## src/rtl/rpn_ctrl.sv

```systemverilog
// RPN command controller: parses ASCII tokens from the UART receiver, drives the operand
// stack write port, evaluates + - * on the top two entries and offers results to the TX side.
module rpn_ctrl #(
  parameter int STACK_ADDR_WIDTH = 5,
  parameter int STACK_DEPTH      = 2**STACK_ADDR_WIDTH
) (
  input  logic        clk,
  input  logic        rst_n,
  input  logic [7:0]  rx_data,
  input  logic        rx_valid,
  output logic        rx_ready,
  input  logic [15:0] st_first,
  input  logic [15:0] st_second,
  output logic        st_wen,
  output logic [15:0] st_din,
  output logic [1:0]  st_pop_cnt,
  output logic [15:0] res_data,
  output logic        res_valid,
  input  logic        res_ready,
  output logic        err
);

  localparam int DATA_W  = 16;
  localparam int DEPTH_W = STACK_ADDR_WIDTH + 1;
  localparam logic [DEPTH_W-1:0] DEPTH_MAX = DEPTH_W'(STACK_DEPTH);
  localparam logic [DEPTH_W-1:0] DEPTH_ONE = DEPTH_W'(1);
  localparam logic [DEPTH_W-1:0] DEPTH_TWO = DEPTH_W'(2);

  typedef enum logic [2:0] {
    S_INIT, S_IDLE, S_NUM, S_PUSH, S_EXEC, S_EMIT, S_CLEAR
  } state_t;

  typedef enum logic [2:0] {
    C_DIGIT, C_SEP, C_OP, C_EMIT, C_CLR, C_ILL
  } cls_t;

  state_t              state;
  logic [DATA_W-1:0]   acc;
  logic [7:0]          tok;
  logic [DEPTH_W-1:0]  depth;
  logic [DEPTH_W-1:0]  flush_cnt;

  function automatic cls_t classify(input logic [7:0] b);
    cls_t c;
    if (b >= 8'h30 && b <= 8'h39) begin
      c = C_DIGIT;
    end else begin
      case (b)
        8'h20, 8'h0D:        c = C_SEP;
        8'h2B, 8'h2D, 8'h2A: c = C_OP;
        8'h3D, 8'h0A:        c = C_EMIT;
        8'h43:               c = C_CLR;
        default:             c = C_ILL;
      endcase
    end
    return c;
  endfunction

  // Decimal accumulate; wraps modulo 2^16 like the datapath.
  function automatic logic [DATA_W-1:0] mac10(input logic [DATA_W-1:0] a, input logic [3:0] d);
    return (a << 3) + (a << 1) + {12'd0, d};
  endfunction

  function automatic logic [DATA_W-1:0] alu(input logic [7:0] op,
                                            input logic [DATA_W-1:0] sec,
                                            input logic [DATA_W-1:0] fst);
    logic [DATA_W-1:0] r;
    case (op)
      8'h2B:   r = sec + fst;
      8'h2D:   r = sec - fst;
      default: r = sec * fst;
    endcase
    return r;
  endfunction

  assign rx_ready = (state == S_IDLE) || (state == S_NUM);

  always_comb begin
    st_wen     = 1'b0;
    st_din     = '0;
    st_pop_cnt = 2'd0;
    case (state)
      S_INIT:  st_pop_cnt = 2'd1;
      S_PUSH: begin
        if (depth != DEPTH_MAX) begin
          st_wen = 1'b1;
          st_din = acc;
        end
      end
      S_EXEC: begin
        if (classify(tok) == C_OP && depth >= DEPTH_TWO) begin
          st_wen     = 1'b1;
          st_pop_cnt = 2'd2;
          st_din     = alu(tok, st_second, st_first);
        end
      end
      S_CLEAR: st_pop_cnt = 2'd1;
      default: ;
    endcase
  end

  always_ff @(posedge clk) begin
    if (!rst_n) begin
      state     <= S_INIT;
      acc       <= '0;
      depth     <= '0;
      flush_cnt <= '0;
      err       <= 1'b0;
      res_valid <= 1'b0;
      res_data  <= '0;
    end else begin
      case (state)
        // The stack itself has no reset: pop it empty before trusting depth.
        S_INIT: begin
          if (flush_cnt == DEPTH_MAX - DEPTH_ONE) state <= S_IDLE;
          else                                    flush_cnt <= flush_cnt + DEPTH_ONE;
        end
        S_IDLE: begin
          if (rx_valid) begin
            case (classify(rx_data))
              C_DIGIT: begin
                acc   <= {12'd0, rx_data[3:0]};
                state <= S_NUM;
              end
              C_SEP: ;
              C_OP, C_EMIT, C_CLR: begin
                tok   <= rx_data;
                state <= S_EXEC;
              end
              default: err <= 1'b1;
            endcase
          end
        end
        S_NUM: begin
          if (rx_valid) begin
            case (classify(rx_data))
              C_DIGIT: acc <= mac10(acc, rx_data[3:0]);
              C_SEP, C_OP, C_EMIT, C_CLR: begin
                tok   <= rx_data;
                state <= S_PUSH;
              end
              default: begin
                err   <= 1'b1;
                acc   <= '0;
                state <= S_IDLE;
              end
            endcase
          end
        end
        S_PUSH: begin
          if (depth == DEPTH_MAX) begin
            err   <= 1'b1;
            state <= S_IDLE;
          end else begin
            depth <= depth + DEPTH_ONE;
            state <= (classify(tok) == C_SEP) ? S_IDLE : S_EXEC;
          end
        end
        S_EXEC: begin
          state <= S_IDLE;
          case (classify(tok))
            C_OP: begin
              if (depth < DEPTH_TWO) err <= 1'b1;
              else                   depth <= depth - DEPTH_ONE;
            end
            C_EMIT: begin
              if (depth == '0) begin
                err <= 1'b1;
              end else begin
                res_data  <= st_first;
                res_valid <= 1'b1;
                state     <= S_EMIT;
              end
            end
            C_CLR: begin
              err <= 1'b0;
              if (depth != '0) state <= S_CLEAR;
            end
            default: ;
          endcase
        end
        S_EMIT: begin
          if (res_ready) begin
            res_valid <= 1'b0;
            state     <= S_IDLE;
          end
        end
        S_CLEAR: begin
          depth <= depth - DEPTH_ONE;
          if (depth == DEPTH_ONE) state <= S_IDLE;
        end
        default: state <= S_INIT;
      endcase
    end
  end

endmodule

```

## config.mk

```make
export PLATFORM = ihp-sg13g2
export DESIGN_NAME = rpn_ctrl
export DESIGN_NICKNAME = d
export VERILOG_FILES = /design/src/rtl/rpn_ctrl.sv
export SDC_FILE = /design/constraint.sdc
export NUM_CORES = 1
export LEC_CHECK = 0
export BUFFER_PORTS_ARGS = -buffer_cell sg13g2_buf_2
export CORE_MARGIN = 20
export CORE_UTILIZATION = 32
export DETAILED_ROUTE_END_ITERATION = 10
export PLACE_DENSITY = 0.53
export SYNTH_ARGS = -nofsm -noshare
export SYNTH_HDL_FRONTEND = slang
export SYNTH_SLANG_ARGS = --single-unit
```

## constraint.sdc

```tcl
create_clock -name clk -period 3.7 [get_ports clk]
set_clock_uncertainty 0.15 [all_clocks]
set_input_delay 0.37 -clock clk [delete_from_list [all_inputs] [get_ports clk]]
set_output_delay 0.37 -clock clk [all_outputs]
set_load 0.01 [all_outputs]
```

==> results of run 1 <==
-- Yosys cell counts, types with 8 or more instances --
library cell,instances
sg13g2_xor2_1,74
sg13g2_nand2_2,10
sg13g2_a221oi_1,34
sg13g2_a22oi_1,37
sg13g2_nor2_1,145
sg13g2_a21oi_1,115
sg13g2_or3_1,10
sg13g2_nor2b_1,32
sg13g2_nand2b_1,34
sg13g2_dfrbpq_1,57
sg13g2_mux2_1,27
sg13g2_o21ai_1,182
sg13g2_and3_1,11
sg13g2_nor4_1,8
sg13g2_nor3_1,37
sg13g2_buf_2,16
sg13g2_xnor2_1,216
sg13g2_nand2_1,281
sg13g2_nand3_1,40
sg13g2_and2_1,73
sg13g2_buf_1,168
sg13g2_or2_1,40
sg13g2_inv_1,54
sg13g2_nand4_1,24
sg13g2_buf_4,14
sg13g2_a21o_1,34
-- worst register-to-register path, stage by stage, from the launching register on --
cell             delay, ps
sg13g2_dfrbpq_1        200
sg13g2_nor2_1          100
sg13g2_nand3_1         140
sg13g2_a21o_1          160
sg13g2_a21oi_1         110
sg13g2_nor3_1           70
sg13g2_o21ai_1         260
sg13g2_a21o_1          180
sg13g2_a21o_1          140
sg13g2_a21o_1          110
sg13g2_a21oi_1          60
sg13g2_or2_1           120
sg13g2_a21oi_1         220
sg13g2_a21oi_1          80
sg13g2_nor3_1          230
sg13g2_o21ai_1          90
sg13g2_a21oi_1         100
sg13g2_xnor2_1         110
sg13g2_a22oi_1          70
sg13g2_nor2_1           70
-- per-layer routing --
| metal | routed length (um) | GRT usage (%) |
|---|---|---|
| Metal2 | 26900 | 19.4 |
| Metal3 | 23100 | 13.0 |
| Metal4 | 2300 | 0.188 |
| Metal5 | 12 | 0 |
-- cells by family (layout without fill, tap and decap cells) --
family                 Yosys count  after routing  synth area share (%)
AO/OA/AOI/OAI                  403            403                  20.1
XOR/XNOR                       290            290                  20.9
AND/OR/NAND/NOR                762            762                  31.7
flip-flops                      57             57                  13.9
multiplexers                    27             27                  2.43
other                            1             57                0.0361
buffers and inverters          263            664                  11.0
-- through the flow --
| stage | power (mW) | instance area, sq um |
|---|---|---|
| finish | 4.65 | 24300 |
| global route | 5.00 | 24300 |
| CTS | 4.61 | 24200 |
| detailed placement | 3.55 | 22800 |
| global placement | 3.50 | 22800 |
| floorplan | 2.74 | 20500 |
-- power by group through the flow --
stage	clock network (mW)	registers (mW)	logic [mW]
2_1_floorplan	0	0.925	1.81
3_3_place_gp	0	0.946	2.55
3_5_place_dp	0	0.947	2.60
4_1_cts	0.935	0.940	2.74
5_1_grt	0.962	0.945	3.09
6_report	0.921	0.940	2.79
-- layout make-up --
cell class / instances / area, sq um / area share, %
Clock inverter: 7 / 38.1 / 0.157
Multi-Input combinational cell: 1482 / 15200 / 62.5
Timing Repair Buffer: 586 / 4830 / 19.9
Sequential cell: 57 / 2790 / 11.5
Clock buffer: 17 / 749 / 3.09
Inverter: 54 / 296 / 1.22
Tie cell: 57 / 414 / 1.70
-- final timing paths --
kind / from / to / depth (start not counted)
setup / recovery: st_first[6] / st_din[12] / 26
hold / removal: rst_n / res_data[14]$_SDFFE_PN0P_ / 2
setup reg to reg: acc[2]$_SDFFE_PN0P_ / acc[14]$_SDFFE_PN0P_ / 19
hold reg to reg: flush_cnt[5]$_SDFFE_PN0P_ / flush_cnt[5]$_SDFFE_PN0P_ / 1
-- state kept, by name (all words and copies together), names as in the netlist --
name / count
err: 1
acc: 16
res_valid: 1
depth: 6
tok: 8
res_data: 16
state: 3
flush_cnt: 6
-- repair_timing --
action,in CTS,in global routing
gates resized for setup,31,11
setup buffers,54,10
setup endpoints to repair,6,7
pin swaps,44,27
==> flow_metrics.py, run 1 <==
metrics = {
    "die": {
        "initial_core_utilization_pct": 32.7,
        "fp.dieArea_sq_um": 84600,
        "num_tap_cells": 0,
        "floorplan.core_area_sq_um": 61600,
        "top_level_ports": 82,
        "floorplan.die.width_um": 291,
        "die_h_um": 291,
        "fp-row-count": 65,
    },
    "placed_design": {
        "finalWeightedCongestion": 0.506,
        "placed_cells": 2180,
        "port-buffer-count": 81,
        "hpwlAfterDp_um": 43300,
        "pre_cts_slack_ps": -488,
    },
    "clock_network": {
        "clk-insertion-delay-late_ps": 300,
        "hold_buffers_post_cts": 0,
        "cts_tree": "done",
        "cts-buffers-inserted": 17,
        "cts_num_sinks": 57,
        "cts_max_path_buffers": 2,
        "clk_pin_slew_worst_paths_ps": 30,
        "cts.root.buffer_cell": "sg13g2_buf_8",
        "ctsHtreeMaxLevel": 4,
    },
    "timing": {
        "layout_setup_ws_ps": -399,
        "final_hold_violation_count": 0,
        "fmax_mhz": 244,
        "period_minus_slack_ps": 4100,
        "fin_setup_tns_ps": -2060,
        "drv_fanout": 1,
        "relSlewSlack_pct": 86.8,
        "grt_setup_unrepaired": "yes",
        "final-max-slew-violation-count": 0,
        "worst_tran_pin_value_ps": 330,
        "period_share_pct": 111,
        "setup-violations-final": 7,
        "hold-worst-slack_ps": 88.6,
    },
    "synthesis": {
        "postSynth.topFlopCell": "sg13g2_dfrbpq_1",
        "syn-cell-area_sq_um": 20100,
        "area_share_of_the_leading_cell_type_in_the_synthesized_netlist_pct": 15.6,
        "synthCells": 1803,
        "synthTopCellsByArea": "sg13g2_xnor2_1 (16%), sg13g2_dfrbpq_1 (14%), sg13g2_nand2_1 (10%), sg13g2_o21ai_1 (8.2%), sg13g2_buf_1 (6.1%)",
        "syn_avg_cell_area_sq_um": 11.2,
        "synth_seq_cells": 57,
        "seq_area_frac_synth_pct": 13.9,
        "synth_largest_area_cell": "sg13g2_xnor2_1",
        "synthesis.yosys.warnings": 1,
        "post_synth_num_cell_types": 36,
    },
    "worst_setup_path": {
        "critical_path.slowest_cell": "sg13g2_a221oi_1",
        "critical-path-top-cell-by-count": "sg13g2_a221oi_1",
        "slack_of_the_worst_reg_to_reg_path_ps": 820,
        "slowest_delay_ps": 210,
        "worst-path-max-fanout": 6,
        "required_ps": 3180,
        "arrival_ps": 3580,
        "timing.critical_path.buf_inv": 8,
        "start_kind": "input port",
        "cpLargestDelayFamily": "compound AO/OA/AOI/OAI gates",
        "setup.worst_path.class": "input port to output port",
        "worst_setup_path_end_kind": "output port",
    },
    "cells_and_area": {
        "fin_nets": 2299,
        "drive_gt1_share_pct": 8.10,
        "filler_cell_count": 4188,
        "final_core_util_pct": 39.4,
        "area_growth_syn_to_layout_pct": 20.7,
        "layout.cells.most_common_list": "sg13g2_buf_1 (445), sg13g2_nand2_1 (277), sg13g2_xnor2_1 (216), sg13g2_o21ai_1 (182), sg13g2_nor2_1 (144)",
        "antennaDiodeCount": 0,
        "final_common_cell": "sg13g2_buf_1",
        "post_layout_nonfiller_instances": 2260,
    },
    "drt": {
        "detail_route.drc_violations": 0,
        "dr_total_vias": 13000,
        "wl_per_cell_um": 23.1,
        "drtAntennaViolNets": 0,
        "route.detailed.vias_per_inst": 5.73,
        "sum_of_routed_wire_length_over_all_layers_um": 52300,
        "first_pass_iters": 5,
        "first_iter_violations": 674,
    },
    "global_route": {
        "total_routing_resource_utilization_after_global_routing_pct": 8.00,
        "grt_pass1_vias": 12600,
        "first_pass_grt_wire_length_um": 80900,
        "largest_net_degree_at_the_start_of_global_routing": 17,
        "globalRoute.totalOverflow": 0,
        "antenna_found_initial": 0,
    },
    "power": {
        "cell_leakage_power_nw": 2410,
        "power_switching_mw": 1.79,
        "power.switching_fraction_pct": 38.4,
        "power.density_nw_per_um2": 192,
        "worst_vdd_ir_uv": 4380,
        "p_clk_share_pct": 19.8,
        "pwr-share-seq_pct": 20.2,
        "internal_power_mw": 2.87,
        "power.share.combinational_pct": 60.0,
    },
    "run_status": {
        "status": "complete, but fails checks",
        "failed_checks": "max-fanout violations, negative setup slack",
    },
    "worst_hold_path": {
        "min_path_type": "input port to flip-flop",
    },
    "run": {
        "maxCapViolations": 0,
    },
}
Note: power is estimated with default switching activity, not from simulation.
==> run 2: changes to the inputs <==
--- a/config.mk
+++ b/config.mk
@@ -6,9 +6,10 @@
 export NUM_CORES = 1
 export LEC_CHECK = 0
 export BUFFER_PORTS_ARGS = -buffer_cell sg13g2_buf_2
-export CORE_MARGIN = 20
+export CORE_MARGIN = 25
 export CORE_UTILIZATION = 32
 export DETAILED_ROUTE_END_ITERATION = 10
+export GPL_TIMING_DRIVEN = 0
 export PLACE_DENSITY = 0.53
 export SYNTH_ARGS = -nofsm -noshare
 export SYNTH_HDL_FRONTEND = slang
==> flow_metrics.py, run 2 (synthesis gave the netlist of run 1 again) <==
metrics = {
    "run_status": {
        "status": "complete, but fails checks",
        "failed_checks": "max-fanout violations, negative setup slack",
    },
    "worst_setup_path": {
        "slowest_delay_ps": 230,
        "worst_setup_path_end_kind": "output port",
        "start_kind": "input port",
        "required_ps": 3180,
        "setup.worst_path.class": "input port to output port",
        "worst-path-max-fanout": 5,
        "critical_path.slowest_cell": "sg13g2_or4_1",
        "arrival_ps": 3840,
    },
    "power": {
        "internal_power_mw": 2.69,
        "cell_leakage_power_nw": 2460,
        "power.density_nw_per_um2": 186,
        "pwr-share-seq_pct": 21.1,
        "power_switching_mw": 1.69,
        "worst_vdd_ir_uv": 4040,
        "power.switching_fraction_pct": 38.6,
        "power.share.combinational_pct": 58.2,
        "p_clk_share_pct": 20.7,
    },
    "timing": {
        "setup-violations-final": 7,
        "final-max-slew-violation-count": 0,
        "fmax_mhz": 230,
        "layout_setup_ws_ps": -657,
        "fin_setup_tns_ps": -3040,
        "worst_tran_pin_value_ps": 304,
        "period_share_pct": 118,
        "period_minus_slack_ps": 4360,
        "final_hold_violation_count": 0,
        "drv_fanout": 1,
        "grt_setup_unrepaired": "yes",
        "relSlewSlack_pct": 87.9,
    },
    "clock_network": {
        "clk-insertion-delay-late_ps": 300,
        "clk_pin_slew_worst_paths_ps": 30,
        "cts_tree": "done",
        "cts_max_path_buffers": 2,
        "cts.root.buffer_cell": "sg13g2_buf_8",
        "ctsHtreeMaxLevel": 4,
        "cts_num_sinks": 57,
        "cts-buffers-inserted": 17,
    },
    "global_route": {
        "total_routing_resource_utilization_after_global_routing_pct": 8.08,
        "globalRoute.totalOverflow": 0,
        "grt_pass1_vias": 12300,
        "antenna_found_initial": 0,
        "largest_net_degree_at_the_start_of_global_routing": 17,
        "first_pass_grt_wire_length_um": 84100,
    },
    "cells_and_area": {
        "layout.cells.most_common_list": "sg13g2_buf_1 (289), sg13g2_nand2_1 (274), sg13g2_xnor2_1 (216), sg13g2_o21ai_1 (182), sg13g2_nor2_1 (142)",
        "fin_nets": 2139,
        "final_common_cell": "sg13g2_buf_1",
        "antennaDiodeCount": 0,
        "largest_registers": "acc: 16 flops, res_data: 16 flops, tok: 8 flops",
        "post_layout_nonfiller_instances": 2100,
        "drive_gt1_share_pct": 9.14,
        "area_growth_syn_to_layout_pct": 17.2,
    },
    "drt": {
        "sum_of_routed_wire_length_over_all_layers_um": 56600,
        "drtAntennaViolNets": 0,
        "detail_route.drc_violations": 0,
        "first_iter_violations": 728,
        "wl_metal2_um": 29100,
        "route.detailed.vias_per_inst": 6.03,
        "detailroute.wirelength.metal4_um": 2490,
        "wl_per_cell_um": 26.9,
        "first_pass_iters": 5,
        "metal3RoutedLength_um": 25000,
        "dr_total_vias": 12700,
    },
    "die": {
        "fp.dieArea_sq_um": 90500,
        "floorplan.die.width_um": 301,
        "top_level_ports": 82,
        "num_tap_cells": 0,
        "floorplan.core_area_sq_um": 61400,
        "die_h_um": 301,
        "fp-row-count": 65,
        "initial_core_utilization_pct": 32.8,
    },
    "placed_design": {
        "finalWeightedCongestion": 0.488,
        "pre_cts_slack_ps": -1360,
        "placed_cells": 1994,
        "port-buffer-count": 49,
        "hpwlAfterDp_um": 46300,
    },
    "worst_hold_path": {
        "min_path_type": "flip-flop to flip-flop",
    },
    "run": {
        "maxCapViolations": 0,
    },
}
==> run 2: cell type report <==
class / count / area (sq um)
clock buffer: 17 / 749
clock inverter: 7 / 38.1
timing repair buffer: 222 / 2130
buffer: 204 / 1950
sequential: 57 / 2790
fill: 4137 / 37900
inverter: 54 / 305
tie: 57 / 414
multi-input combinational: 1482 / 15200
==> run 2: routing by layer <==
layer	global-route usage [%]	share of wire (%)
Metal3	13.1	44
Metal5	0	0
Metal2	19.7	51
Metal4	0.205	4.4
==> run 2: power groups by stage <==
stage / clock network, mW / registers, mW / logic (mW)
final: 0.909 / 0.923 / 2.55
after global routing: 0.953 / 0.927 / 2.83
after CTS: 0.926 / 0.922 / 2.53
after detailed placement: 0 / 0.930 / 2.34
after global placement: 0 / 0.929 / 2.28
after floorplan: 0 / 0.925 / 1.81
==> run 2: timing repair <==
action	CTS	global route
hold buffers	0	0
setup buffers	89	9
pin swaps	66	28
resized for setup	97	10
setup endpoints to repair	10	9
==> run 2: final timing paths <==
check / from / cells after the start / to / slack (ps)
max: st_first[3] / 27 / st_din[12] / -660
min: flush_cnt[5]$_SDFFE_PN0P_ / 1 / flush_cnt[5]$_SDFFE_PN0P_ / 130
max reg2reg: acc[1]$_SDFFE_PN0P_ / 23 / acc[14]$_SDFFE_PN0P_ / 580
min reg2reg: flush_cnt[5]$_SDFFE_PN0P_ / 1 / flush_cnt[5]$_SDFFE_PN0P_ / 130
==> run 2: worst max-delay path: cells and delay by family <==
kind            cells  cell delay (ps)
simple gates        4              590
buf+inv             9              830
xor+xnor            4              780
compound gates     10             1230
==> run 2: through the flow <==
step           util [%]  cell area (sq um)  hold slack, ps  total power [mW]
6_report           38.4              23600             126              4.38
5_1_grt            38.4              23600             142              4.71
4_1_cts            38.3              23500             131              4.37
3_5_place_dp       35.2              21600             121              3.27
3_3_place_gp       34.1              21000             119              3.21
2_1_floorplan         -              20500             109              2.74
==> run 3: changes to the inputs <==
--- a/config.mk
+++ b/config.mk
@@ -14,3 +14,4 @@
 export SYNTH_ARGS = -nofsm -noshare
 export SYNTH_HDL_FRONTEND = slang
 export SYNTH_SLANG_ARGS = --single-unit
+export TNS_END_PERCENT = 30
==> flow_metrics.py, run 3 (synthesis gave the netlist of run 1 again) <==
metrics = {
    "clock_network": {
        "cts_max_path_buffers": 2,
        "cts_tree": "done",
        "hold_buffers_post_cts": 0,
        "cts_num_sinks": 57,
        "ctsHtreeMaxLevel": 4,
        "cts-buffers-inserted": 17,
        "clk-insertion-delay-late_ps": 290,
        "cts.root.buffer_cell": "sg13g2_buf_8",
        "clk_pin_slew_worst_paths_ps": 30,
    },
    "cells_and_area": {
        "final_core_util_pct": 38.3,
        "post_layout_nonfiller_instances": 2098,
        "area_growth_syn_to_layout_pct": 17.0,
        "layout.cells.most_common_list": "sg13g2_buf_1 (280), sg13g2_nand2_1 (273), sg13g2_xnor2_1 (216), sg13g2_o21ai_1 (182), sg13g2_nor2_1 (143)",
        "final_design_instance_area_without_fill_sq_um": 23600,
        "antennaDiodeCount": 0,
        "drive_gt1_share_pct": 9.39,
        "final_common_cell": "sg13g2_buf_1",
        "fin_nets": 2137,
        "largest_registers": "acc: 16 flops, res_data: 16 flops, tok: 8 flops",
    },
    "timing": {
        "hold-worst-slack_ps": 126,
        "setup-violations-final": 7,
        "final_hold_violation_count": 0,
        "relSlewSlack_pct": 87.6,
        "period_share_pct": 115,
        "drv_fanout": 1,
        "layout_setup_ws_ps": -571,
        "grt_setup_unrepaired": "yes",
        "fmax_mhz": 234,
        "period_minus_slack_ps": 4270,
        "fin_setup_tns_ps": -2780,
        "worst_tran_pin_value_ps": 310,
        "final-max-slew-violation-count": 0,
    },
    "power": {
        "pwr-share-seq_pct": 21.2,
        "power.share.combinational_pct": 58.0,
        "power.density_nw_per_um2": 185,
        "p_clk_share_pct": 20.8,
        "power.switching_fraction_pct": 38.6,
        "worst_vdd_ir_uv": 5140,
        "internal_power_mw": 2.67,
        "power_switching_mw": 1.68,
        "cell_leakage_power_nw": 2460,
    },
    "die": {
        "die_h_um": 301,
        "fp.dieArea_sq_um": 90500,
        "initial_core_utilization_pct": 32.8,
        "num_tap_cells": 0,
        "top_level_ports": 82,
        "fp-row-count": 65,
        "floorplan.core_area_sq_um": 61400,
        "floorplan.die.width_um": 301,
    },
    "placed_design": {
        "detailed_place.area_sq_um": 21600,
        "finalWeightedCongestion": 0.488,
        "hpwlAfterDp_um": 46300,
        "port-buffer-count": 49,
        "placed_cells": 1994,
    },
    "run": {
        "maxCapViolations": 0,
    },
    "worst_setup_path": {
        "cpLargestDelayFamily": "buffers and inverters",
        "slowest_delay_ps": 230,
        "start_kind": "input port",
        "timing.critical_path.buf_inv": 11,
        "critical-path-top-cell-by-count": "sg13g2_o21ai_1",
        "setup.worst_path.class": "input port to output port",
        "critical_path.slowest_cell": "sg13g2_or4_1",
        "arrival_ps": 3750,
        "required_ps": 3180,
        "worst-path-max-fanout": 5,
        "worst_setup_path_end_kind": "output port",
    },
    "run_status": {
        "failed_checks": "max-fanout violations, negative setup slack",
        "status": "complete, but fails checks",
    },
    "drt": {
        "first_pass_iters": 5,
        "dr_total_vias": 12700,
        "first_iter_violations": 792,
        "wl_per_cell_um": 27.0,
        "route.detailed.vias_per_inst": 6.08,
        "detail_route.drc_violations": 0,
        "drtAntennaViolNets": 0,
        "sum_of_routed_wire_length_over_all_layers_um": 56600,
    },
    "global_route": {
        "grt_pass1_vias": 12200,
        "globalRoute.totalOverflow": 0,
        "first_pass_grt_wire_length_um": 84200,
        "total_routing_resource_utilization_after_global_routing_pct": 8.09,
        "antenna_found_initial": 0,
        "largest_net_degree_at_the_start_of_global_routing": 17,
    },
    "worst_hold_path": {
        "min_path_type": "flip-flop to flip-flop",
    },
}
-- run 3: cell count changes in the layout (fill, tap and decap cells not counted), sizes merged --
cell  previous run  this run
buf            443       441
-- run 3: through the flow --
stage               total power, mW  setup WS (ps)
global route                   4.68           -840
global placement               3.21           -880
detailed placement             3.27          -1360
floorplan                      2.74           15.4
CTS                            4.35           -541
finish                         4.36           -571
-- run 3: path summary, 6_finish.rpt --
path	depth (start not counted)	startpoint	slack, ps	end
setup / recovery	29	st_first[3]	-570	st_din[14]
hold / removal	1	flush_cnt[5]$_SDFFE_PN0P_	130	flush_cnt[5]$_SDFFE_PN0P_
setup reg to reg	23	acc[1]$_SDFFE_PN0P_	570	acc[14]$_SDFFE_PN0P_
hold reg to reg	1	flush_cnt[5]$_SDFFE_PN0P_	130	flush_cnt[5]$_SDFFE_PN0P_
-- run 3: metal layers --
metal	routed length [um]	GRT usage, %	vias to the layer above
Metal5	56	0	-
Metal4	2760	0.205	5
Metal3	25000	13.1	403
Metal2	28800	19.7	5839
Metal1	-	-	6500
-- run 3: area by class of cell --
cell class	instances	area, sq um
Tie cell	57	414
Multi-Input combinational cell	1482	15200
Buffer	204	1950
Clock buffer	17	749
Inverter	54	305
Fill cell	4138	37900
Sequential cell	57	2790
Timing Repair Buffer	220	2110
Clock inverter	7	38.1
-- run 3: power groups by stage --
stage | combinational, mW | sequential (mW) | clock (mW)
after floorplan | 1.81 | 0.925 | 0
after global placement | 2.28 | 0.929 | 0
after detailed placement | 2.34 | 0.930 | 0
after CTS | 2.50 | 0.922 | 0.926
after global routing | 2.80 | 0.927 | 0.953
final | 2.53 | 0.923 | 0.908
-- run 3: timing repair --
item                       4_1_cts  5_1_grt
setup endpoints to repair       10        9
setup buffers                   80       11
gates cloned                     0        0
pin swaps                       53       22
gates resized for setup         88       21
